Note: the PDK is modified. The flow below ran on IHP SG13G2 with a modified .lib file, in which the cells' delays, pin capacitances and power were randomly rescaled. The results are therefore not those of the original IHP SG13G2. The other PDK files (.lef, .gds, wire RC) are unchanged.

<file path="config.mk">
export PLATFORM = ihp-sg13g2
export DESIGN_NAME = branch_predict_ctrl_flat
export DESIGN_NICKNAME = d
export VERILOG_FILES = /design/src/rtl/branch_predict_ctrl_if.sv /design/src/rtl/branch_predict_ctrl.sv /design/src/flat_wrapper.sv
export SDC_FILE = /design/constraint.sdc
export NUM_CORES = 1
export LEC_CHECK = 0
export ABC_AREA = 1
export BUFFER_PORTS_ARGS = -buffer_cell sg13g2_buf_4
export CAP_MARGIN = 15
export CORE_ASPECT_RATIO = 0.8
export CORE_UTILIZATION = 40
export CTS_CLUSTER_DIAMETER = 50
export DETAILED_ROUTE_END_ITERATION = 8
export LIB_FILES = /design/modified/sg13g2_stdcell_typ_1p20V_25C.lib
export PLACE_DENSITY = 0.73
export SETUP_SLACK_MARGIN = 0.1
export SYNTH_ARGS = -nofsm -noshare
export SYNTH_HDL_FRONTEND = slang
export SYNTH_SLANG_ARGS = --single-unit
</file>
<file path="constraint.sdc">
create_clock -name clk -period 5.61 [get_ports clk]
set_input_delay 0.8415 -clock clk [delete_from_list [all_inputs] [get_ports clk]]
set_output_delay 0.8415 -clock clk [all_outputs]
set_load 0.01 [all_outputs]
</file>
<file path="src/rtl/branch_predict_ctrl_if.sv">
// Pipeline-side bus of the branch predictor: IF lookup, EX resolution,
// stall input, and the redirect/flush/performance outputs.
interface branch_predict_ctrl_if;
    logic [31:0] if_pc;
    logic        if_pred_taken;
    logic        ex_valid;
    logic [31:0] ex_pc;
    logic        ex_pred_taken;
    logic        ex_BA;
    logic [31:0] ex_target;
    logic        stall;
    logic        redirect;
    logic [31:0] redirect_pc;
    logic        flush;
    logic [15:0] branch_cnt;
    logic [15:0] mispred_cnt;

    modport master (
        output if_pc, ex_valid, ex_pc, ex_pred_taken, ex_BA, ex_target, stall,
        input  if_pred_taken, redirect, redirect_pc, flush, branch_cnt, mispred_cnt
    );

    modport slave (
        input  if_pc, ex_valid, ex_pc, ex_pred_taken, ex_BA, ex_target, stall,
        output if_pred_taken, redirect, redirect_pc, flush, branch_cnt, mispred_cnt
    );
endinterface

</file>
<file path="src/rtl/branch_predict_ctrl.sv">
// Direct-mapped 2-bit saturating-counter branch predictor with a small FSM
// that sequences PC redirect and pipeline flush after a misprediction.
module branch_predict_ctrl #(
    parameter int IDX_BITS     = 4,
    parameter int FLUSH_CYCLES = 2
) (
    input logic                  clk,
    input logic                  rst,
    branch_predict_ctrl_if.slave bus
);
    localparam int ENTRIES = 1 << IDX_BITS;
    localparam int FCNT_W  = (FLUSH_CYCLES > 1) ? $clog2(FLUSH_CYCLES) : 1;
    localparam logic [FCNT_W-1:0] FCNT_INIT = FCNT_W'(FLUSH_CYCLES - 1);

    typedef enum logic {
        IDLE  = 1'b0,
        FLUSH = 1'b1
    } state_t;

    state_t              state_q;
    logic [FCNT_W-1:0]   fcnt_q;
    logic                redirect_q;
    logic [31:0]         redirect_pc_q;
    logic                flush_q;
    logic [15:0]         branch_cnt_q, branch_cnt_d;
    logic [15:0]         mispred_cnt_q, mispred_cnt_d;

    logic                res;
    logic                mis;
    logic [IDX_BITS-1:0] ex_idx;
    logic [IDX_BITS-1:0] if_idx;
    logic [ENTRIES-1:0]  pred_msb;
    logic                unused_pc_bits;

    assign ex_idx = bus.ex_pc[IDX_BITS+1:2];
    assign if_idx = bus.if_pc[IDX_BITS+1:2];
    assign unused_pc_bits = ^{bus.if_pc[31:IDX_BITS+2], bus.if_pc[1:0]};

    // Wrong-path branches arriving during FLUSH are dropped by the state term.
    assign res = bus.ex_valid & ~bus.stall & (state_q == IDLE);
    assign mis = res & (bus.ex_BA != bus.ex_pred_taken);

    genvar gi;
    generate
        for (gi = 0; gi < ENTRIES; gi++) begin : g_entry
            logic [1:0] cnt_q, cnt_d;

            always_comb begin
                cnt_d = cnt_q;
                if (res && (ex_idx == IDX_BITS'(gi))) begin
                    if (bus.ex_BA) begin
                        if (cnt_q != 2'b11) cnt_d = cnt_q + 2'd1;
                    end else begin
                        if (cnt_q != 2'b00) cnt_d = cnt_q - 2'd1;
                    end
                end
            end

            always_ff @(posedge clk) begin
                if (rst) cnt_q <= 2'b01;
                else     cnt_q <= cnt_d;
            end

            assign pred_msb[gi] = cnt_q[1];
        end
    endgenerate

    // Read sees the registered entry, so a same-cycle EX update is not forwarded.
    assign bus.if_pred_taken = pred_msb[if_idx];

    always_comb begin
        branch_cnt_d  = branch_cnt_q;
        mispred_cnt_d = mispred_cnt_q;
        if (res && (branch_cnt_q != 16'hFFFF))  branch_cnt_d  = branch_cnt_q + 16'd1;
        if (mis && (mispred_cnt_q != 16'hFFFF)) mispred_cnt_d = mispred_cnt_q + 16'd1;
    end

    always_ff @(posedge clk) begin
        if (rst) begin
            branch_cnt_q  <= 16'd0;
            mispred_cnt_q <= 16'd0;
        end else begin
            branch_cnt_q  <= branch_cnt_d;
            mispred_cnt_q <= mispred_cnt_d;
        end
    end

    always_ff @(posedge clk) begin
        if (rst) begin
            state_q       <= IDLE;
            fcnt_q        <= '0;
            redirect_q    <= 1'b0;
            redirect_pc_q <= 32'd0;
            flush_q       <= 1'b0;
        end else if (!bus.stall) begin
            case (state_q)
                IDLE: begin
                    if (mis) begin
                        redirect_q    <= 1'b1;
                        redirect_pc_q <= bus.ex_BA ? bus.ex_target : (bus.ex_pc + 32'd4);
                        flush_q       <= 1'b1;
                        state_q       <= FLUSH;
                        fcnt_q        <= FCNT_INIT;
                    end
                end
                FLUSH: begin
                    redirect_q <= 1'b0;
                    if (fcnt_q == '0) begin
                        state_q <= IDLE;
                        flush_q <= 1'b0;
                    end else begin
                        fcnt_q <= fcnt_q - 1'b1;
                    end
                end
                default: begin
                    state_q    <= IDLE;
                    redirect_q <= 1'b0;
                    flush_q    <= 1'b0;
                end
            endcase
        end
    end

    assign bus.redirect    = redirect_q;
    assign bus.redirect_pc = redirect_pc_q;
    assign bus.flush       = flush_q;
    assign bus.branch_cnt  = branch_cnt_q;
    assign bus.mispred_cnt = mispred_cnt_q;
endmodule

</file>
<file path="src/flat_wrapper.sv">
// flat-port wrapper written by rule: the top's interface ports become plain ports
module branch_predict_ctrl_flat 
#(
    parameter int IDX_BITS     = 4,
    parameter int FLUSH_CYCLES = 2
)
  (clk, rst, bus_if_pc, bus_ex_valid, bus_ex_pc, bus_ex_pred_taken, bus_ex_BA, bus_ex_target, bus_stall, bus_if_pred_taken, bus_redirect, bus_redirect_pc, bus_flush, bus_branch_cnt, bus_mispred_cnt);
  branch_predict_ctrl_if bus_i ();
  input logic clk;
  input logic rst;
  input wire logic [$bits(bus_i.if_pc)-1:0] bus_if_pc;
  input wire logic [$bits(bus_i.ex_valid)-1:0] bus_ex_valid;
  input wire logic [$bits(bus_i.ex_pc)-1:0] bus_ex_pc;
  input wire logic [$bits(bus_i.ex_pred_taken)-1:0] bus_ex_pred_taken;
  input wire logic [$bits(bus_i.ex_BA)-1:0] bus_ex_BA;
  input wire logic [$bits(bus_i.ex_target)-1:0] bus_ex_target;
  input wire logic [$bits(bus_i.stall)-1:0] bus_stall;
  output wire logic [$bits(bus_i.if_pred_taken)-1:0] bus_if_pred_taken;
  output wire logic [$bits(bus_i.redirect)-1:0] bus_redirect;
  output wire logic [$bits(bus_i.redirect_pc)-1:0] bus_redirect_pc;
  output wire logic [$bits(bus_i.flush)-1:0] bus_flush;
  output wire logic [$bits(bus_i.branch_cnt)-1:0] bus_branch_cnt;
  output wire logic [$bits(bus_i.mispred_cnt)-1:0] bus_mispred_cnt;
  assign bus_i.if_pc = bus_if_pc;
  assign bus_i.ex_valid = bus_ex_valid;
  assign bus_i.ex_pc = bus_ex_pc;
  assign bus_i.ex_pred_taken = bus_ex_pred_taken;
  assign bus_i.ex_BA = bus_ex_BA;
  assign bus_i.ex_target = bus_ex_target;
  assign bus_i.stall = bus_stall;
  assign bus_if_pred_taken = bus_i.if_pred_taken;
  assign bus_redirect = bus_i.redirect;
  assign bus_redirect_pc = bus_i.redirect_pc;
  assign bus_flush = bus_i.flush;
  assign bus_branch_cnt = bus_i.branch_cnt;
  assign bus_mispred_cnt = bus_i.mispred_cnt;
  branch_predict_ctrl #(.IDX_BITS(IDX_BITS), .FLUSH_CYCLES(FLUSH_CYCLES)) u_core (.clk(clk), .rst(rst), .bus(bus_i));
endmodule
</file>
<file path="ihp-sg13g2_excerpts/config.mk">
# From ihp-sg13g2/config.mk (excerpt)
# A value set with ?= is a default, which the design's own settings replace.
export DONT_USE_CELLS += \
sg13g2_lgcp_1 \
sg13g2_sighold \
sg13g2_slgcp_1 \
sg13g2_dfrbp_2
export IO_PLACER_V ?= Metal2
export IO_PLACER_H ?= Metal3
export MIN_ROUTING_LAYER    ?= Metal2
export MAX_ROUTING_LAYER    ?= Metal5
</file>
<file path="ihp-sg13g2_excerpts/tech.lef">
# From ihp-sg13g2/lef/sg13g2_tech.lef (excerpt)
LAYER Metal2
  TYPE ROUTING ;
  DIRECTION VERTICAL ;
  PITCH 0.48 ;
  WIDTH 0.20 ;
END Metal2
LAYER Metal3
  TYPE ROUTING ;
  DIRECTION HORIZONTAL ;
  PITCH 0.42 ;
  WIDTH 0.20 ;
END Metal3
LAYER Metal4
  TYPE ROUTING ;
  DIRECTION VERTICAL ;
  PITCH 0.48 ;
  WIDTH 0.20 ;
END Metal4
LAYER Metal5
  TYPE ROUTING ;
  DIRECTION HORIZONTAL ;
  PITCH 0.42 ;
  WIDTH 0.20 ;
END Metal5
# From ihp-sg13g2/lef/sg13g2_stdcell.lef (excerpt)
SITE CoreSite
  CLASS CORE ;
  SIZE 0.48 BY 3.78 ;
END CoreSite
</file>
<file path="ihp-sg13g2_excerpts/setRC.tcl">
# From ihp-sg13g2/setRC.tcl (excerpt)
# Resistance in kohm and capacitance in pF, per um of wire. Final timing uses extracted values instead.
set_layer_rc -layer Metal2 -resistance 2.53519E-03 -capacitance 1.69121E-04
set_layer_rc -layer Metal3 -resistance 1.54329E-03 -capacitance 1.82832E-04
set_layer_rc -layer Metal4 -resistance 6.31424E-04 -capacitance 1.66454E-04
set_layer_rc -layer Metal5 -resistance 6.84051E-04 -capacitance 8.57431E-05
set_wire_rc -signal -resistance 2.07259E-03 -capacitance 1.73072E-04
set_wire_rc -clock -resistance 2.48603E-03 -capacitance 1.44812E-04
</file>
<file path="ihp-sg13g2_excerpts/modified/cells.lib">
/* modified .lib: these are not the original PDK's values */
/* Excerpt of the modified library that the flow read. Cells: for some kinds of gate, the type with
   the most total area after synthesis of run 1. It also covers part of the worst setup path after
   layout of run 1. Some of that path's arcs have their delay table, with only the index points near
   the path's slews and loads. The other tables are samples, cut to their first index points. Other
   cells, attributes and tables are omitted. */
/* /design/modified/sg13g2_stdcell_typ_1p20V_25C.lib (modified) */
library (sg13g2_stdcell_typ_1p20V_25C) {
  delay_model : table_lookup;
  capacitive_load_unit (1,pf);
  leakage_power_unit : "1pW";
  time_unit : "1ns";
  voltage_unit : "1V";
  nom_voltage : 1.2;
  power_lut_template (POWER_7x7ds1) {
    variable_1 : input_transition_time;
    variable_2 : total_output_net_capacitance;
  }
  lu_table_template (TIMING_DELAY_7x7ds1) {
    variable_1 : input_net_transition;
    variable_2 : total_output_net_capacitance;
  }
  power_lut_template (passive_POWER_7x1ds1) {
    variable_1 : input_transition_time;
  }
  cell (sg13g2_a21oi_1) {
    area : 9.072;
    cell_leakage_power : 184.308;
    pin (Y) {
      direction : "output";
      function : "!((A1*A2)+B1)";
      timing () {
        related_pin : "A1";
        timing_sense : negative_unate;
        timing_type : combinational;
        cell_rise (TIMING_DELAY_7x7ds1) {
          index_1 ("0.0186, 0.0966, 0.174");
          index_2 ("0.001, 0.0234");
          values ( \
            "0.0623906, 0.237675", \
            "0.0966216, 0.280845", \
            "0.11536, 0.317141" \
          );
        }
      }
      internal_power () {
        related_pin : "B1";
        rise_power (POWER_7x7ds1) {
          index_1 ("0.0186, 0.0966, 0.174");
          index_2 ("0.001, 0.0234");
          values ( \
            "0.00213864, 0.00256534", \
            "0.00208195, 0.00232801", \
            "0.00222881, 0.00225501" \
          );
        }
      }
    }
    pin (A1) {
      direction : "input";
      capacitance : 0.00298378;
    }
    pin (A2) {
      direction : "input";
      capacitance : 0.003019;
    }
    pin (B1) {
      direction : "input";
      capacitance : 0.00284951;
    }
  }
  cell (sg13g2_and3_1) {
    area : 12.7008;
    cell_leakage_power : 309.457;
    pin (X) {
      direction : "output";
      function : "(A*B*C)";
      timing () {
        related_pin : "A";
        timing_sense : positive_unate;
        timing_type : combinational;
        cell_rise (TIMING_DELAY_7x7ds1) {
          index_1 ("0.0186, 0.0966, 0.174");
          index_2 ("0.001, 0.0234, 0.039");
          values ( \
            "0.128558, 0.236676, 0.299544", \
            "0.174031, 0.28288, 0.346159", \
            "0.207134, 0.318178, 0.381488" \
          );
        }
      }
    }
    pin (A) {
      direction : "input";
      capacitance : 0.00268786;
    }
    pin (B) {
      direction : "input";
      capacitance : 0.00266527;
    }
    pin (C) {
      direction : "input";
      capacitance : 0.00267383;
    }
  }
  cell (sg13g2_buf_1) {
    area : 7.2576;
    cell_leakage_power : 200.777;
    pin (X) {
      direction : "output";
      function : "A";
    }
    pin (A) {
      direction : "input";
      capacitance : 0.00291977;
    }
  }
  cell (sg13g2_buf_4) {
    area : 14.5152;
    pin (X) {
      direction : "output";
      function : "A";
      timing () {
        related_pin : "A";
        timing_sense : positive_unate;
        timing_type : combinational;
        cell_rise (TIMING_DELAY_7x7ds1) {
          index_1 ("0.0186, 0.0966");
          index_2 ("0.001, 0.0936, 0.156");
          values ( \
            "0.0963733, 0.199202, 0.259072", \
            "0.153084, 0.257521, 0.31708" \
          );
        }
      }
    }
    pin (A) {
      direction : "input";
      capacitance : 0.00477577;
    }
  }
  cell (sg13g2_dfrbpq_1) {
    area : 48.9888;
    cell_leakage_power : 678.986;
    pin (Q) {
      direction : "output";
      function : "IQ";
      timing () {
        related_pin : "CLK";
        timing_sense : non_unate;
        timing_type : rising_edge;
        cell_rise (TIMING_DELAY_7x7ds1) {
          index_1 ("0.0186, 0.0966");
          index_2 ("0.001, 0.0234, 0.039");
          values ( \
            "0.206332, 0.292454, 0.349631", \
            "0.255926, 0.342807, 0.400137" \
          );
        }
      }
    }
    pin (CLK) {
      direction : "input";
      capacitance : 0.00368367;
      internal_power () {
        rise_power (passive_POWER_7x1ds1) {
          index_1 ("0.0186, 0.0966, 0.174");
          values ( \
            "0.0112677, 0.0108737, 0.0109006" \
          );
        }
      }
    }
    pin (D) {
      direction : "input";
      capacitance : 0.00188809;
    }
    pin (RESET_B) {
      direction : "input";
      capacitance : 0.00676526;
    }
    ff (IQ,IQN) {
      clear : "RESET_B'";
      clocked_on : "CLK";
      next_state : "D";
    }
  }
  cell (sg13g2_inv_1) {
    area : 5.4432;
    cell_leakage_power : 92.6147;
    pin (Y) {
      direction : "output";
      function : "!(A)";
      timing () {
        related_pin : "A";
        timing_sense : negative_unate;
        timing_type : combinational;
        cell_rise (TIMING_DELAY_7x7ds1) {
          index_1 ("0.0186, 0.0966, 0.174");
          index_2 ("0.001, 0.0234, 0.039");
          values ( \
            "0.0246776, 0.101876, 0.153764", \
            "0.0478001, 0.152855, 0.20681", \
            "0.0593512, 0.193236, 0.253484" \
          );
        }
      }
    }
    pin (A) {
      direction : "input";
      capacitance : 0.00358431;
    }
  }
  cell (sg13g2_nand2_1) {
    area : 7.2576;
    cell_leakage_power : 95.8698;
    pin (Y) {
      direction : "output";
      function : "!(A*B)";
    }
    pin (A) {
      direction : "input";
      capacitance : 0.00349198;
    }
    pin (B) {
      direction : "input";
      capacitance : 0.00360353;
    }
  }
  cell (sg13g2_nand2_2) {
    area : 10.8864;
    pin (Y) {
      direction : "output";
      function : "!(A*B)";
      timing () {
        related_pin : "A";
        timing_sense : negative_unate;
        timing_type : combinational;
        cell_fall (TIMING_DELAY_7x7ds1) {
          index_1 ("0.0186, 0.0966, 0.174");
          index_2 ("0.001, 0.0468");
          values ( \
            "0.0313677, 0.14519", \
            "0.0549905, 0.19197", \
            "0.0683191, 0.232603" \
          );
        }
      }
    }
    pin (A) {
      direction : "input";
      capacitance : 0.00676586;
    }
    pin (B) {
      direction : "input";
      capacitance : 0.00691289;
    }
  }
  cell (sg13g2_nand4_1) {
    area : 10.8864;
    pin (Y) {
      direction : "output";
      function : "!(A*B*C*D)";
      timing () {
        related_pin : "A";
        timing_sense : negative_unate;
        timing_type : combinational;
        cell_fall (TIMING_DELAY_7x7ds1) {
          index_1 ("0.0966, 0.174, 0.3294, 0.6408");
          index_2 ("0.001, 0.0234, 0.039");
          values ( \
            "0.0941107, 0.304536, 0.443485", \
            "0.114924, 0.342102, 0.481926", \
            "0.144713, 0.409991, 0.556771", \
            "0.188357, 0.517954, 0.686774" \
          );
        }
      }
    }
    pin (A) {
      direction : "input";
      capacitance : 0.00347395;
    }
    pin (B) {
      direction : "input";
      capacitance : 0.00364251;
    }
    pin (C) {
      direction : "input";
      capacitance : 0.00366517;
    }
    pin (D) {
      direction : "input";
      capacitance : 0.0036292;
    }
  }
  cell (sg13g2_nor2_1) {
    area : 7.2576;
    cell_leakage_power : 118.581;
    pin (Y) {
      direction : "output";
      function : "!(A+B)";
    }
    pin (A) {
      direction : "input";
      capacitance : 0.00294946;
    }
    pin (B) {
      direction : "input";
      capacitance : 0.00283149;
    }
  }
  cell (sg13g2_nor2_2) {
    area : 10.8864;
    pin (Y) {
      direction : "output";
      function : "!(A+B)";
      timing () {
        related_pin : "B";
        timing_sense : negative_unate;
        timing_type : combinational;
        cell_rise (TIMING_DELAY_7x7ds1) {
          index_1 ("0.0966, 0.174");
          index_2 ("0.001, 0.0234");
          values ( \
            "0.0572592, 0.147899", \
            "0.0689821, 0.17939" \
          );
        }
      }
    }
    pin (A) {
      direction : "input";
      capacitance : 0.00562922;
    }
    pin (B) {
      direction : "input";
      capacitance : 0.00543619;
    }
  }
  cell (sg13g2_nor2b_2) {
    area : 12.7008;
    pin (Y) {
      direction : "output";
      function : "!(A+!B_N)";
      timing () {
        related_pin : "A";
        timing_sense : negative_unate;
        timing_type : combinational;
        cell_fall (TIMING_DELAY_7x7ds1) {
          index_1 ("0.0966, 0.174");
          index_2 ("0.001, 0.0468, 0.078");
          values ( \
            "0.043618, 0.135877, 0.179183", \
            "0.0548576, 0.174442, 0.22505" \
          );
        }
      }
    }
    pin (A) {
      direction : "input";
      capacitance : 0.0055015;
    }
    pin (B_N) {
      direction : "input";
      capacitance : 0.00260006;
    }
  }
  cell (sg13g2_nor3_2) {
    area : 16.3296;
    pin (Y) {
      direction : "output";
      function : "!(A+B+C)";
      timing () {
        related_pin : "B";
        timing_sense : negative_unate;
        timing_type : combinational;
        cell_fall (TIMING_DELAY_7x7ds1) {
          index_1 ("0.174, 0.3294, 0.6408");
          index_2 ("0.001, 0.0468");
          values ( \
            "0.0755872, 0.179483", \
            "0.0978946, 0.239504", \
            "0.127085, 0.327383" \
          );
        }
      }
      timing () {
        related_pin : "C";
        timing_sense : negative_unate;
        timing_type : combinational;
        cell_rise (TIMING_DELAY_7x7ds1) {
          index_1 ("0.0186, 0.0966, 0.174, 0.3294, 0.6408, 1.263");
          index_2 ("0.001, 0.0468");
          values ( \
            "0.0513907, 0.281414", \
            "0.0771754, 0.313951", \
            "0.0930081, 0.347927", \
            "0.114761, 0.413817", \
            "0.146196, 0.521598", \
            "0.190801, 0.673619" \
          );
        }
      }
    }
    pin (A) {
      direction : "input";
      capacitance : 0.0055869;
    }
    pin (B) {
      direction : "input";
      capacitance : 0.00557925;
    }
    pin (C) {
      direction : "input";
      capacitance : 0.00540469;
    }
  }
  cell (sg13g2_o21ai_1) {
    area : 9.072;
    cell_leakage_power : 187.427;
    pin (Y) {
      direction : "output";
      function : "!((A1+A2)*B1)";
      timing () {
        related_pin : "A1";
        timing_sense : negative_unate;
        timing_type : combinational;
        cell_rise (TIMING_DELAY_7x7ds1) {
          index_1 ("0.0186, 0.0966");
          index_2 ("0.001, 0.0234, 0.039");
          values ( \
            "0.0634994, 0.212446, 0.314435", \
            "0.0905809, 0.24323, 0.345488" \
          );
        }
      }
      internal_power () {
        related_pin : "B1";
        rise_power (POWER_7x7ds1) {
          index_1 ("0.0186, 0.0966, 0.174");
          index_2 ("0.001, 0.0234");
          values ( \
            "0.00141543, 0.00184466", \
            "0.00128725, 0.0016474", \
            "0.00141118, 0.0015265" \
          );
        }
      }
    }
    pin (A1) {
      direction : "input";
      capacitance : 0.00370871;
    }
    pin (A2) {
      direction : "input";
      capacitance : 0.00367466;
    }
    pin (B1) {
      direction : "input";
      capacitance : 0.00353059;
    }
  }
  cell (sg13g2_tiehi) {
    area : 7.2576;
    cell_leakage_power : 78.9699;
    pin (L_HI) {
      direction : "output";
      function : "1";
    }
  }
  cell (sg13g2_xnor2_1) {
    area : 14.5152;
    cell_leakage_power : 379.796;
    pin (Y) {
      direction : "output";
      function : "!(A^B)";
      timing () {
        related_pin : "A";
        timing_sense : non_unate;
        timing_type : combinational;
        cell_rise (TIMING_DELAY_7x7ds1) {
          index_1 ("0.0186, 0.0966, 0.174");
          index_2 ("0.001, 0.0234");
          values ( \
            "0.0913854, 0.313177", \
            "0.137656, 0.367219", \
            "0.166399, 0.413897" \
          );
        }
      }
    }
    pin (A) {
      direction : "input";
      capacitance : 0.0069148;
    }
    pin (B) {
      direction : "input";
      capacitance : 0.00625862;
    }
  }
}
</file>
Results with the modified .lib:
# == After elaboration in Yosys (flattened, before gate mapping) ==
# Index checks and enable logic that the tools add are counted.
# classes
add_sub_neg,36
n_mux,60
n_reduce_logical,70
n_bitwise,5
n_eq_ne,52
magnitude_cmp,1
# ops
op,count
$mux 2,48
$reduce_bool 2->1,32
$reduce_and 3->1,18
$ne 2x1->1 const B,17
$ne 2x2->1 const B,17
$add 16x1->16 const B,2
$add 2x1->2 const B,16
$add 32x3->32 const B,1
$eq 4x4->1 const B,8
$mux 32,1
$ne 16x16->1 const B,2
$sub 2x1->2 const B,16
$logic_and 1x1->1,18
$eq 4x3->1 const B,4
$eq 4x2->1 const B,2
$pmux 1 s2,4
$mux 1,6
$lt 4x5->1 const B,1
$bmux 1 s4,1
$eq 4x1->1 const B,1
$logic_not 4->1,1
$and 1x1->1,3
$not 1->1,2
$reduce_and 2->1,1
2 further kinds,2
# totals
regBits,100
word_cells,247
output_inout_bits,67
input_bits,102

# == Depth between registers and ports, before layout ==
# Gate-level depths: netlist of run 1.
# depth
word_depth,6
ltp_mapped,20
mapped_depth_nobuf,19

# == Worst setup path before layout of run 1 ==
# OpenSTA, ideal clock, no wires.
# synth_timing
path_type,input to register
start,input bus_ex_pc[3]
end,"register u_core.redirect_pc_q[27], in the netlist u_core.bus.redirect_pc[27]"
slack_ns,2.062
arrival_time_ns,3.378
setup_ns,0.170
required_ns,5.440
n_path_buf,0
path_stages,16
cell_sequence,nand2_2 nor2_2 nand4_1 nor3_2 nand4_1 nor3_2 nand4_1 nor3_2 nand3_1 nor3_2 nand3_1 xnor2_1 nor2_1 nor2_1 nor2b_1 nor2_1
# synth_between
elab_chain_cells,2
# synth_rtl
element,line_no,text
from (decl),flat_wrapper.sv:13,input wire logic [$bits(bus_i.ex_pc)-1:0] bus_ex_pc;
$add 32x3->32,branch_predict_ctrl.sv:100,redirect_pc_q <= bus.ex_BA ? bus.ex_target : (bus.ex_pc + 32'd4);
$mux 32,branch_predict_ctrl.sv:100,
to (signal assigned),branch_predict_ctrl.sv:100,
to (decl),branch_predict_ctrl.sv:23,logic [31:0] redirect_pc_q;
# No other way between the ends.
# A chain may end at the register's enable or synchronous reset.

# == Worst setup path in the final report of run 1 ==
# layout_timing
start,input bus_ex_pc[4]
end,"register u_core.redirect_pc_q[29], in the netlist u_core.bus.redirect_pc[29]"
# Same word-level chain as after synthesis.

# == Use of the excerpt's cells after synthesis of run 1 ==
# synth_cells_by_type
cell,count,total_area_um2
dfrbpq_1,99,4849.9
o21ai_1,99,898.1
a21oi_1,96,870.9
nor2_1,116,841.9
inv_1,88,479.0
nand2_1,48,348.4
xnor2_1,18,261.3
buf_1,26,188.7
nor3_2,7,114.3
nand4_1,7,76.2
and3_1,4,50.8
nor2b_2,3,38.1
nand2_2,2,21.8
nor2_2,2,21.8
buf_4,1,14.5
tiehi,1,7.3
types not in the excerpt (14),142,1433.2
all cells,759,10516.1

# == Slew, load and delay along the final worst setup path of run 1 ==
# With extracted wires. A load is pins plus wire; the timer also models wire resistance, so a delay can differ from the table's value at that load.
# layout_path_start
path_type,input to register
port_arrival_ns,0.8415
# layout_arcs
cell,pins,edge_in_out,wire_delay_in_ns,input_transition_ns,output_load_pF,cell_delay_ns
buf_4,A to X,rise to rise,0.0002,0.0004,0.0242,0.1086
nand2_2,A to Y,rise to fall,0.0002,0.0531,0.0343,0.1318
nor2_2,B to Y,fall to rise,0.0004,0.1296,0.0175,0.1350
nand4_1,A to Y,rise to fall,0.0003,0.1152,0.0210,0.2905
nor3_2,C to Y,fall to rise,0.0003,0.2944,0.0170,0.2110
nand4_1,A to Y,rise to fall,0.0002,0.1894,0.0260,0.3720
nor3_2,C to Y,fall to rise,0.0005,0.3569,0.0099,0.1770
nand4_1,A to Y,rise to fall,0.0001,0.1551,0.0210,0.3086
nor3_2,C to Y,fall to rise,0.0005,0.3006,0.0204,0.2341
nand3_1,A to Y,rise to fall,0.0002,0.2125,0.0184,0.2570
nor3_2,C to Y,fall to rise,0.0002,0.2238,0.0263,0.2482
nand3_1,A to Y,rise to fall,0.0005,0.2384,0.0243,0.3188
nor3_1,C to Y,fall to rise,0.0001,0.2716,0.0069,0.1941
nor3_2,B to Y,rise to fall,0.0000,0.1775,0.0093,0.0950
nor3_2,C to Y,fall to rise,0.0001,0.0833,0.0096,0.1168
nor2b_2,A to Y,rise to fall,0.0001,0.1124,0.0057,0.0560
nor2_1,B to Y,fall to rise,0.0001,0.0366,0.0024,0.0546
# layout_path_end
arrival_time_ns,4.1546
required_ns,5.9215
slack_ns,1.7669

Results with the modified .lib:
==> results_dict.tcl, run 1 <==
set metrics [dict create \
    synth_xor_area_share_pct 2.76 \
    n_fill_cell 1449 \
    ys_types 30 \
    drv_fanout 1 \
    r2r_end "u_core.bus.mispred_cnt[9]" \
    htree_levels 4 \
    ctsResizeCount 0 \
    fin_crit_sh_pct 68.5 \
    area_growth_syn_to_layout_pct 33.8 \
    ir_drop_v 0.00127 \
    finalWeightedCongestion 0.541 \
    layout_commonest_cell "buf_4" \
    hold_viol 0 \
    ys_top_cells_by_area "dfrbpq_1, o21ai_1, a21oi_1" \
    max_cap_violations 0 \
    slew_headroom_pct 84.1 \
    finalClockSkew_ns 0.0180 \
    required_ns 5.92 \
    synth-simple-area-share_pct 25.1 \
    gr-total-overflow 0 \
    nWellTaps 0 \
    power_mw 1.85 \
    leakage_nw 1100 \
    die_w_um 216 \
    worstMarginPinSlew_ns 0.398 \
    period_needed_ns 3.84 \
    diodes 0 \
    die_h_um 180 \
    routed_wl_um 22600 \
    synth.area.mux_share_pct 0 \
    crit_type "in -> reg" \
    fin_tns_setup_ns 0 \
    postRouteAntennaNets 0 \
    yosysSeqAreaShare_pct 46.1 \
    drcViolationCount 0 \
    drt_iter0_drc 214 \
    synth_top_cell_by_area "dfrbpq_1" \
    first_pass_iters 4 \
    initial_utilization_pct 41.6 \
    rows 37 \
    ctsRootBufferMaster "buf_8" \
    cts_buffer_depth 2 \
    cp-end-kind "flip-flop" \
    io_pins 169 \
    synth-seq-cells 99 \
    clock_latency_ns 0.49 \
    r2r-start "u_core.bus.mispred_cnt[0]" \
    crit_arrival_ns 4.15 \
    clk_pin_slew_ns 0.05 \
    reg2reg_depth 19 \
    final_util_pct 55.6 \
    synth_compound_area_share_pct 18.0 \
    status "finished, violations left" \
    syn_inst 759 \
    fmax_mhz 260 \
    rsz0062_at_grt "no" \
    die_area_um2 38900 \
    min_to "u_core.bus.mispred_cnt[7]" \
    crit_path_start_kind "input port" \
    hp-class "reg -> reg" \
    synth_top_area_share_pct 46.1 \
    avgSynthCellArea_um2 13.9 \
    postCtsHoldBufs 0 \
    port_buffers 140 \
    cts_setup_buffers 0 \
    core_um2 25300 \
    cts_made_buffers 17 \
    first_global_vias 5750 \
    synth_comb_area_leader "simple AND/OR/NAND/NOR gates" \
    via_per_inst 5.28 \
    min_from "u_core.bus.mispred_cnt[7]" \
    antenna_found_initial 0 \
    hpwl_um 18600 \
    final_cell_mix "buf_4, nor2_1, inv_1" \
    violations "max-fanout violations" \
    slew_violations 0 \
    clkSinkCount 99 \
    nNetsFinal 1131 \
    grt_usage_pct 7.75 \
    cp_max_fo 5 \
    vias 5492 \
    wl_per_cell_um 21.7 \
    cts_tree "built" \
    finalSetupViolCount 0 \
    netlist_area_um2 10500 \
    grt_pass1_wl_um 35800 \
    cellPowerDensity_nw_per_um2 132 \
    grt_max_degree 17 \
    r2r_slack_ns 2.75 \
    min_delay_path_depth 2 \
    drive_above_1_share_pct 16.4 \
    ys.warnings.count 1 \
]
[worst max-delay path by stage]
stage / from / to / slack [ns] / cells past startpoint
after global routing: bus_ex_pc[4] / u_core.bus.redirect_pc[27] / 1.32 / 17
after floorplan: bus_ex_pc[3] / u_core.bus.redirect_pc[27] / 2.06 / 16
final: bus_ex_pc[4] / u_core.bus.redirect_pc[29] / 1.77 / 17
after global placement: bus_ex_pc[4] / u_core.bus.redirect_pc[27] / 1.37 / 17
after detailed placement: bus_ex_pc[4] / u_core.bus.redirect_pc[29] / 1.24 / 17
after CTS: bus_ex_pc[4] / u_core.bus.redirect_pc[28] / 1.73 / 17
[state kept, by name, summed over array words and instances, names as in the netlist]
register,count
u_core.fcnt_q,1
u_core.bus.branch_cnt,16
u_core.g_entry.cnt_q,32
u_core.bus.flush,1
u_core.bus.redirect_pc,32
u_core.bus.mispred_cnt,16
u_core.state_q,1
[metal layers]
layer	global-route usage [%]	wire length [um]	up-vias	share of wire [%]
Metal1	-	-	3039	-
Metal4	0	279	0	1.2
Metal2	18.2	11900	2386	53
Metal3	13.3	10500	67	46
Metal5	0	0	-	0
[worst max-delay path, cell delays in order]
cell and delay [ns]:
buf_4 0.11, nand2_2 0.13, nor2_2 0.13, nand4_1 0.29, nor3_2 0.21, nand4_1 0.37, nor3_2 0.18, nand4_1 0.31
nor3_2 0.23, nand3_1 0.26, nor3_2 0.25, nand3_1 0.32, nor3_1 0.19, nor3_2 0.10, nor3_2 0.12, nor2b_2 0.06
nor2_1 0.05
[Yosys cell counts]
cell type and n:
nor3_1 48, and2_1 1, a21o_1 4, and3_1 4, buf_1 26, nand2_2 2
nand3b_1 4, buf_2 2, a22oi_1 4, nand3_1 20, nor2_1 116, inv_1 88
tiehi 1, nand4_1 7, nor2b_1 35, nand2b_1 9, dfrbpq_1 99, buf_4 1
o21ai_1 99, nor2_2 2, xor2_1 2, buf_8 5, a21oi_1 96, dlygate4sd2_1 1
a221oi_1 2, nor2b_2 3, nor3_2 7, nor4_1 5, nand2_1 48, xnor2_1 18
[per-stage QoR]
step                      worst slack, ns  instance area, um2  hold WS [ns]  std cells
final                                1.77               14100         0.422       1040
after global routing                 1.32               14100         0.446       1040
after CTS                            1.73               14100         0.425       1040
after detailed placement             1.24               13300         0.398       1010
after global placement               1.37               13300         0.403       1010
after floorplan                      2.06               11200         0.379        857
[power breakdown]
part           total (mW)  switching [mW]  internal, mW
Combinational       0.139          0.0775        0.0615
Clock               0.732           0.270         0.461
Sequential          0.981         0.00794         0.973
Total                1.85           0.356          1.50
[layout make-up]
cell class              instances  area (um2)  area share (%)
clock buffers                  17         749            5.32
clock inverters                13        70.8           0.503
inverters                      88         479            3.40
multi-input cells             536        4830            34.3
flip-flops and latches         99        4850            34.5
tie cells                      99         719            5.11
repair buffers                188        2380            16.9
[logic make-up after synthesis]
logic type | Yosys count
other | 1
xor gates and xnor gates | 20
AOI/OAI and AO/OA | 205
DFF | 99
buffers and inverters | 123
and+or+nand+nor | 311
No activity file was read; power rests on OpenSTA's default activity.
==> run 2, diff against run 1 <==
Settings changed: PLACE_DENSITY 0.73 to 0.76.
Clock period 5.61 ns to 3.2 ns, I/O delays scaled along.
Results with the modified .lib:
==> run 2 against run 1 <==
Against the previous run:
- critical path type is now reg -> reg
- setup slack lost 1.3 ns
- largest cell class unchanged
- non-clock buffer count up 10
- the flow still finishes with violations (max-fanout violations)
- clock power grew 75%
- critical endpoint is now u_core.bus.mispred_cnt[6]
- final area rose by 0.61%
==> results_dict.tcl, run 2 (synthesis results as in run 1) <==
set metrics [dict create \
    clock_latency_ns 0.48 \
    cp-end-kind "flip-flop" \
    fin_tns_setup_ns 0 \
    die_area_um2 38900 \
    postRouteAntennaNets 0 \
    dr_wl_metal3_um 10600 \
    fmax_mhz 364 \
    nWellTaps 0 \
    finalClockSkew_ns 0.00410 \
    clk_pin_slew_ns 0.05 \
    grt_usage_pct 7.98 \
    grt_max_degree 17 \
    crit_type "reg -> reg" \
    leakage_nw 1100 \
    drt_iter0_drc 270 \
    drv_fanout 1 \
    hp-class "in -> reg" \
    period_needed_ns 2.74 \
    holdWs_ns 0.254 \
    clkSinkCount 99 \
    crit_top_cell "nor2b_1" \
    cts_tree "built" \
    antenna_found_initial 0 \
    r2r-start "u_core.bus.mispred_cnt[0]" \
    crit_path_start_kind "flip-flop" \
    cp.depth 19 \
    first_pass_iters 4 \
    initial_utilization_pct 41.6 \
    gr-total-overflow 0 \
    via_per_inst 5.38 \
    first_global_vias 5815 \
    crit_end "u_core.bus.mispred_cnt[6]" \
    dp_cells 1020 \
    rows 37 \
    hpwl_um 19100 \
    routed_wl_um 23200 \
    nNetsFinal 1141 \
    layout_commonest_cell "buf_4" \
    max_cap_violations 0 \
    die_h_um 180 \
    slowest_delay_ns 0.30 \
    worst_path_max_delay_cell "dfrbpq_1" \
    violations "max-fanout violations" \
    critical_path.top_delay_family "simple AND/OR/NAND/NOR gates" \
    required_ns 3.49 \
    rsz0062_at_grt "yes" \
    diodes 0 \
    finalWeightedCongestion 0.543 \
    final_cell_mix "buf_4, nor2_1, inv_1" \
    cellPowerDensity_nw_per_um2 229 \
    die_w_um 216 \
    r2r_end "u_core.bus.mispred_cnt[6]" \
    worstMarginPinSlew_ns 0.419 \
    ir_drop_v 0.00272 \
    drive_above_1_share_pct 16.6 \
    area_growth_syn_to_layout_pct 34.6 \
    cp_max_fo 7 \
    slew_violations 0 \
    vias 5652 \
    grt_pass1_wl_um 36800 \
    cts_made_buffers 17 \
    reg2reg_depth 19 \
    metal4WireLength_um 640 \
    finalSetupViolCount 0 \
    port_buffers 140 \
    slew_headroom_pct 83.3 \
    r2r_slack_ns 0.46 \
    metal2_length_um 11900 \
    fin_cells 1050 \
    ctsRootBufferMaster "buf_8" \
    hold_viol 0 \
    crit_arrival_ns 3.04 \
    crit_start "u_core.bus.mispred_cnt[0]" \
    status "finished, violations left" \
    core_um2 25300 \
    cts_buffer_depth 2 \
    drcViolationCount 0 \
    io_pins 169 \
    htree_levels 4 \
    cp_cell_sequence "nand3_1 -> inv_1 -> nand3_1 -> nor2b_1 -> nand2_1 -> nor2b_1 -> nand2_1 -> nor2b_1 -> nand2_1 -> nor2b_1 -> nand2_1 -> nor2b_1 -> inv_1 -> nor2_1 -> a21oi_2 -> inv_2 -> buf_1 -> nor2_1 -> nor3_1" \
    wl_per_cell_um 22.1 \
    critPathBufInv 4 \
    fin_crit_sh_pct 85.7 \
]
run 2: cell types whose count changed in the layout (fill, tap and decap cells not counted):
cell	before	now
a21oi_1	96	94
a21oi_2	0	2
buf_1	48	58
inv_1	101	100
inv_2	0	1
run 2: per-stage QoR:
step | setup WS [ns] | utilization [%] | total power [mW] | area, um2
2_1_floorplan | 0.0140 | - | 1.87 | 11200
3_3_place_gp | 0.0800 | 52.7 | 1.99 | 13300
3_5_place_dp | 0.0475 | 52.7 | 1.99 | 13300
4_1_cts | 0.256 | 55.9 | 3.27 | 14100
5_1_grt | 0.0973 | 55.9 | 3.35 | 14200
6_report | 0.456 | 55.9 | 3.25 | 14200
run 2: metal layers:
metal / part of all wire (%) / track usage (%) / vias up
Metal5: 0.039 / 0 / -
Metal4: 2.8 / 0 / 2
Metal3: 46 / 13.5 / 116
Metal2: 51 / 18.9 / 2462
Metal1: - / - / 3072
run 2: area by class of cell:
type	instances	area (um2)
clock buffers	17	749
clock inverters	13	70.8
fillers	1440	11100
inverters	88	481
multi-input cells	536	4840
flip-flops and latches	99	4850
tie cells	99	719
repair buffers	198	2450
run 2: worst min path at each step:
stage	from	endpoint	slack, ns	cells past startpoint
6_report	bus_stall	u_core.state_q	0.25	2
5_1_grt	bus_stall	u_core.state_q	0.24	2
4_1_cts	bus_stall	u_core.state_q	0.23	2
3_5_place_dp	u_core.bus.redirect_pc[2]	u_core.bus.redirect_pc[2]	0.40	2
3_3_place_gp	u_core.bus.redirect_pc[2]	u_core.bus.redirect_pc[2]	0.39	2
2_1_floorplan	u_core.g_entry[6].cnt_q[0]	u_core.g_entry[6].cnt_q[0]	0.38	1
run 2: power by group:
part / total (mW) / internal (mW) / switching, mW
Sequential: 1.72 / 1.71 / 0.0138
Clock: 1.28 / 0.808 / 0.470
Combinational: 0.247 / 0.109 / 0.138
run 2: timing repair:
action	in CTS	in global routing
hold buffers	0	0
setup endpoints to repair	0	14
resized for setup	0	3
setup buffers	0	0
==> run 3, diff against run 2 <==
Settings changed: CORE_ASPECT_RATIO 0.8 to 0.7.
Results with the modified .lib:
==> run 3 against run 2 <==
Against the previous run:
- the run still ends with max-fanout violations unresolved
- sequential power about the same
- via count decreased by 0.37%
- critical path depth fell by 1
- maximum frequency shrank 1.3%
- sequential share of layout area shrank 0.10 points
- total power increased by 0.49%
- non-clock buffer count is 5 higher
- clock power hardly changed
- routed wire length about the same
- cell count up 0.48%
==> results_dict.tcl, run 3 (synthesis results as in run 1) <==
set metrics [dict create \
    clock_latency_ns 0.49 \
    cts_buffer_depth 2 \
    first_global_vias 5867 \
    nNetsFinal 1146 \
    fin_crit_sh_pct 86.9 \
    max_cap_violations 0 \
    hold_viol 0 \
    final_util_pct 55.5 \
    reg2reg_depth 19 \
    final_cell_mix "buf_4, nor2_1, inv_1" \
    postRouteAntennaNets 0 \
    ctsRootBufferMaster "buf_8" \
    grt_max_degree 17 \
    n_fill_cell 1478 \
    finalSetupViolCount 0 \
    pwr-share-clk_pct 39.6 \
    violations "max-fanout violations" \
    fin_cells 1055 \
    crit_path_start_kind "input port" \
    ir_drop_v 0.00510 \
    routed_wl_um 23200 \
    die_area_um2 39000 \
    fmax_mhz 360 \
    layout_commonest_cell "buf_4" \
    power_frac_comb_pct 7.6 \
    hp-class "in -> reg" \
    dp_cells 1025 \
    postCtsHoldBufs 0 \
    diodes 0 \
    drive_above_1_share_pct 16.8 \
    worstMarginPinSlew_ns 0.447 \
    antenna_found_initial 0 \
    regArea_um2 4850 \
    gr-total-overflow 0 \
    crit_arrival_ns 3.09 \
    vias 5631 \
    critPathBufInv 2 \
    min_delay_path_depth 2 \
    slew_headroom_pct 82.2 \
    power_frac_seq_pct 52.7 \
    finalClockSkew_ns 0.0185 \
    clk_pin_slew_ns 0.05 \
    die_w_um 229 \
    slowest_delay_ns 0.28 \
    crit_type "in -> reg" \
    nWellTaps 0 \
    slew_violations 0 \
    first_pass_iters 4 \
    r2r_slack_ns 0.43 \
    drv_fanout 1 \
    via_per_inst 5.34 \
    crit_top_cell "nor3_2" \
    status "finished, violations left" \
    min_from "rst" \
    period_needed_ns 2.78 \
    leakage_nw 1120 \
    switchingPower_mw 0.637 \
    cellPowerDensity_nw_per_um2 230 \
    cts_made_buffers 17 \
    port_buffers 140 \
    drt_iter0_drc 222 \
    critical_path.top_delay_family "simple AND/OR/NAND/NOR gates" \
    clkSinkCount 99 \
    sw_frac_of_total_pct 19.5 \
    finalWeightedCongestion 0.529 \
    initial_utilization_pct 41.1 \
    htree_levels 4 \
    rsz0062_at_grt "no" \
    area_growth_syn_to_layout_pct 35.1 \
    cts_tree "built" \
    min_to "u_core.bus.mispred_cnt[13]" \
    cp_cell_sequence "buf_4 -> nand2_2 -> nor2_2 -> nand4_1 -> nor3_2 -> nand4_1 -> nor3_2 -> nand4_1 -> nor3_2 -> nand3_1 -> nor3_2 -> nand3_1 -> buf_4 -> xnor2_1 -> nor2_1 -> nor2_1 -> nor2b_1 -> nor2_1" \
    wl_per_cell_um 22.0 \
    cp-end-kind "flip-flop" \
    multi_input_area_um2 4830 \
    rows 35 \
    hpwl_um 18800 \
    grt_pass1_wl_um 36800 \
    crit_start "bus_ex_pc[3]" \
    grt_usage_pct 8.13 \
    worst_path_max_delay_cell "nand4_1" \
    r2r-start "u_core.bus.mispred_cnt[0]" \
    core_um2 25600 \
    io_pins 169 \
    die_h_um 171 \
    drcViolationCount 0 \
    r2r_end "u_core.bus.mispred_cnt[5]" \
    cp_max_fo 5 \
    required_ns 3.51 \
    p_int_mw 2.62 \
]
==> run 3: cell count changes in the layout (fill, tap and decap cells not counted), sizes merged <==
cell,delta
buf,+5
==> run 3: layout make-up <==
cell class,instances,share of cell area [%]
clock inverters,13,0.498
repair buffers,203,17.6
multi-input cells,536,34.0
tie cells,99,5.06
flip-flops and latches,99,34.1
inverters,88,3.39
clock buffers,17,5.28
==> run 3: worst max path at each step <==
stage,endpoint,slack (ns),depth (start not counted)
after floorplan,u_core.bus.redirect_pc[27],0.01,16
after global placement,u_core.bus.redirect_pc[31],0.004,19
after detailed placement,u_core.bus.redirect_pc[29],-0.08,18
after CTS,u_core.bus.mispred_cnt[5],0.28,19
after global routing,u_core.bus.mispred_cnt[5],0.10,19
final,u_core.bus.redirect_pc[27],0.42,18
==> run 3: power by group through the flow <==
stage / clock network [mW] / registers, mW / logic, mW
final: 1.29 / 1.72 / 0.249
after floorplan: 0 / 1.74 / 0.123
after CTS: 1.32 / 1.72 / 0.247
after global placement: 0 / 1.74 / 0.243
after detailed placement: 0 / 1.75 / 0.246
after global routing: 1.37 / 1.72 / 0.277
==> run 3: metrics by stage <==
| stage | hold slack (ns) | cell area, um2 | setup slack, ns | power [mW] | setup TNS (ns) |
|---|---|---|---|---|---|
| after global placement | 0.391 | 13400 | 0.00392 | 1.99 | 0 |
| after CTS | 0.172 | 14200 | 0.282 | 3.28 | 0 |
| after detailed placement | 0.408 | 13400 | -0.0757 | 1.99 | -0.260 |
| after global routing | 0.159 | 14200 | 0.100 | 3.36 | 0 |
| final | 0.205 | 14200 | 0.419 | 3.26 | 0 |
| after floorplan | 0.379 | 11200 | 0.0140 | 1.87 | 0 |
==> run 3: per-layer routing <==
layer   up-vias  track usage [%]  wire (um)
Metal5        -                0         15
Metal4        2                0        354
Metal3       80             14.1      10900
Metal2     2467             18.9      12000
Metal1     3082                -          -
==> run 3: repair_timing <==
item                       CTS  global route
hold endpoints to repair     0             0
setup buffers                0             0
setup endpoints to repair    0             9
resized for setup            0             2
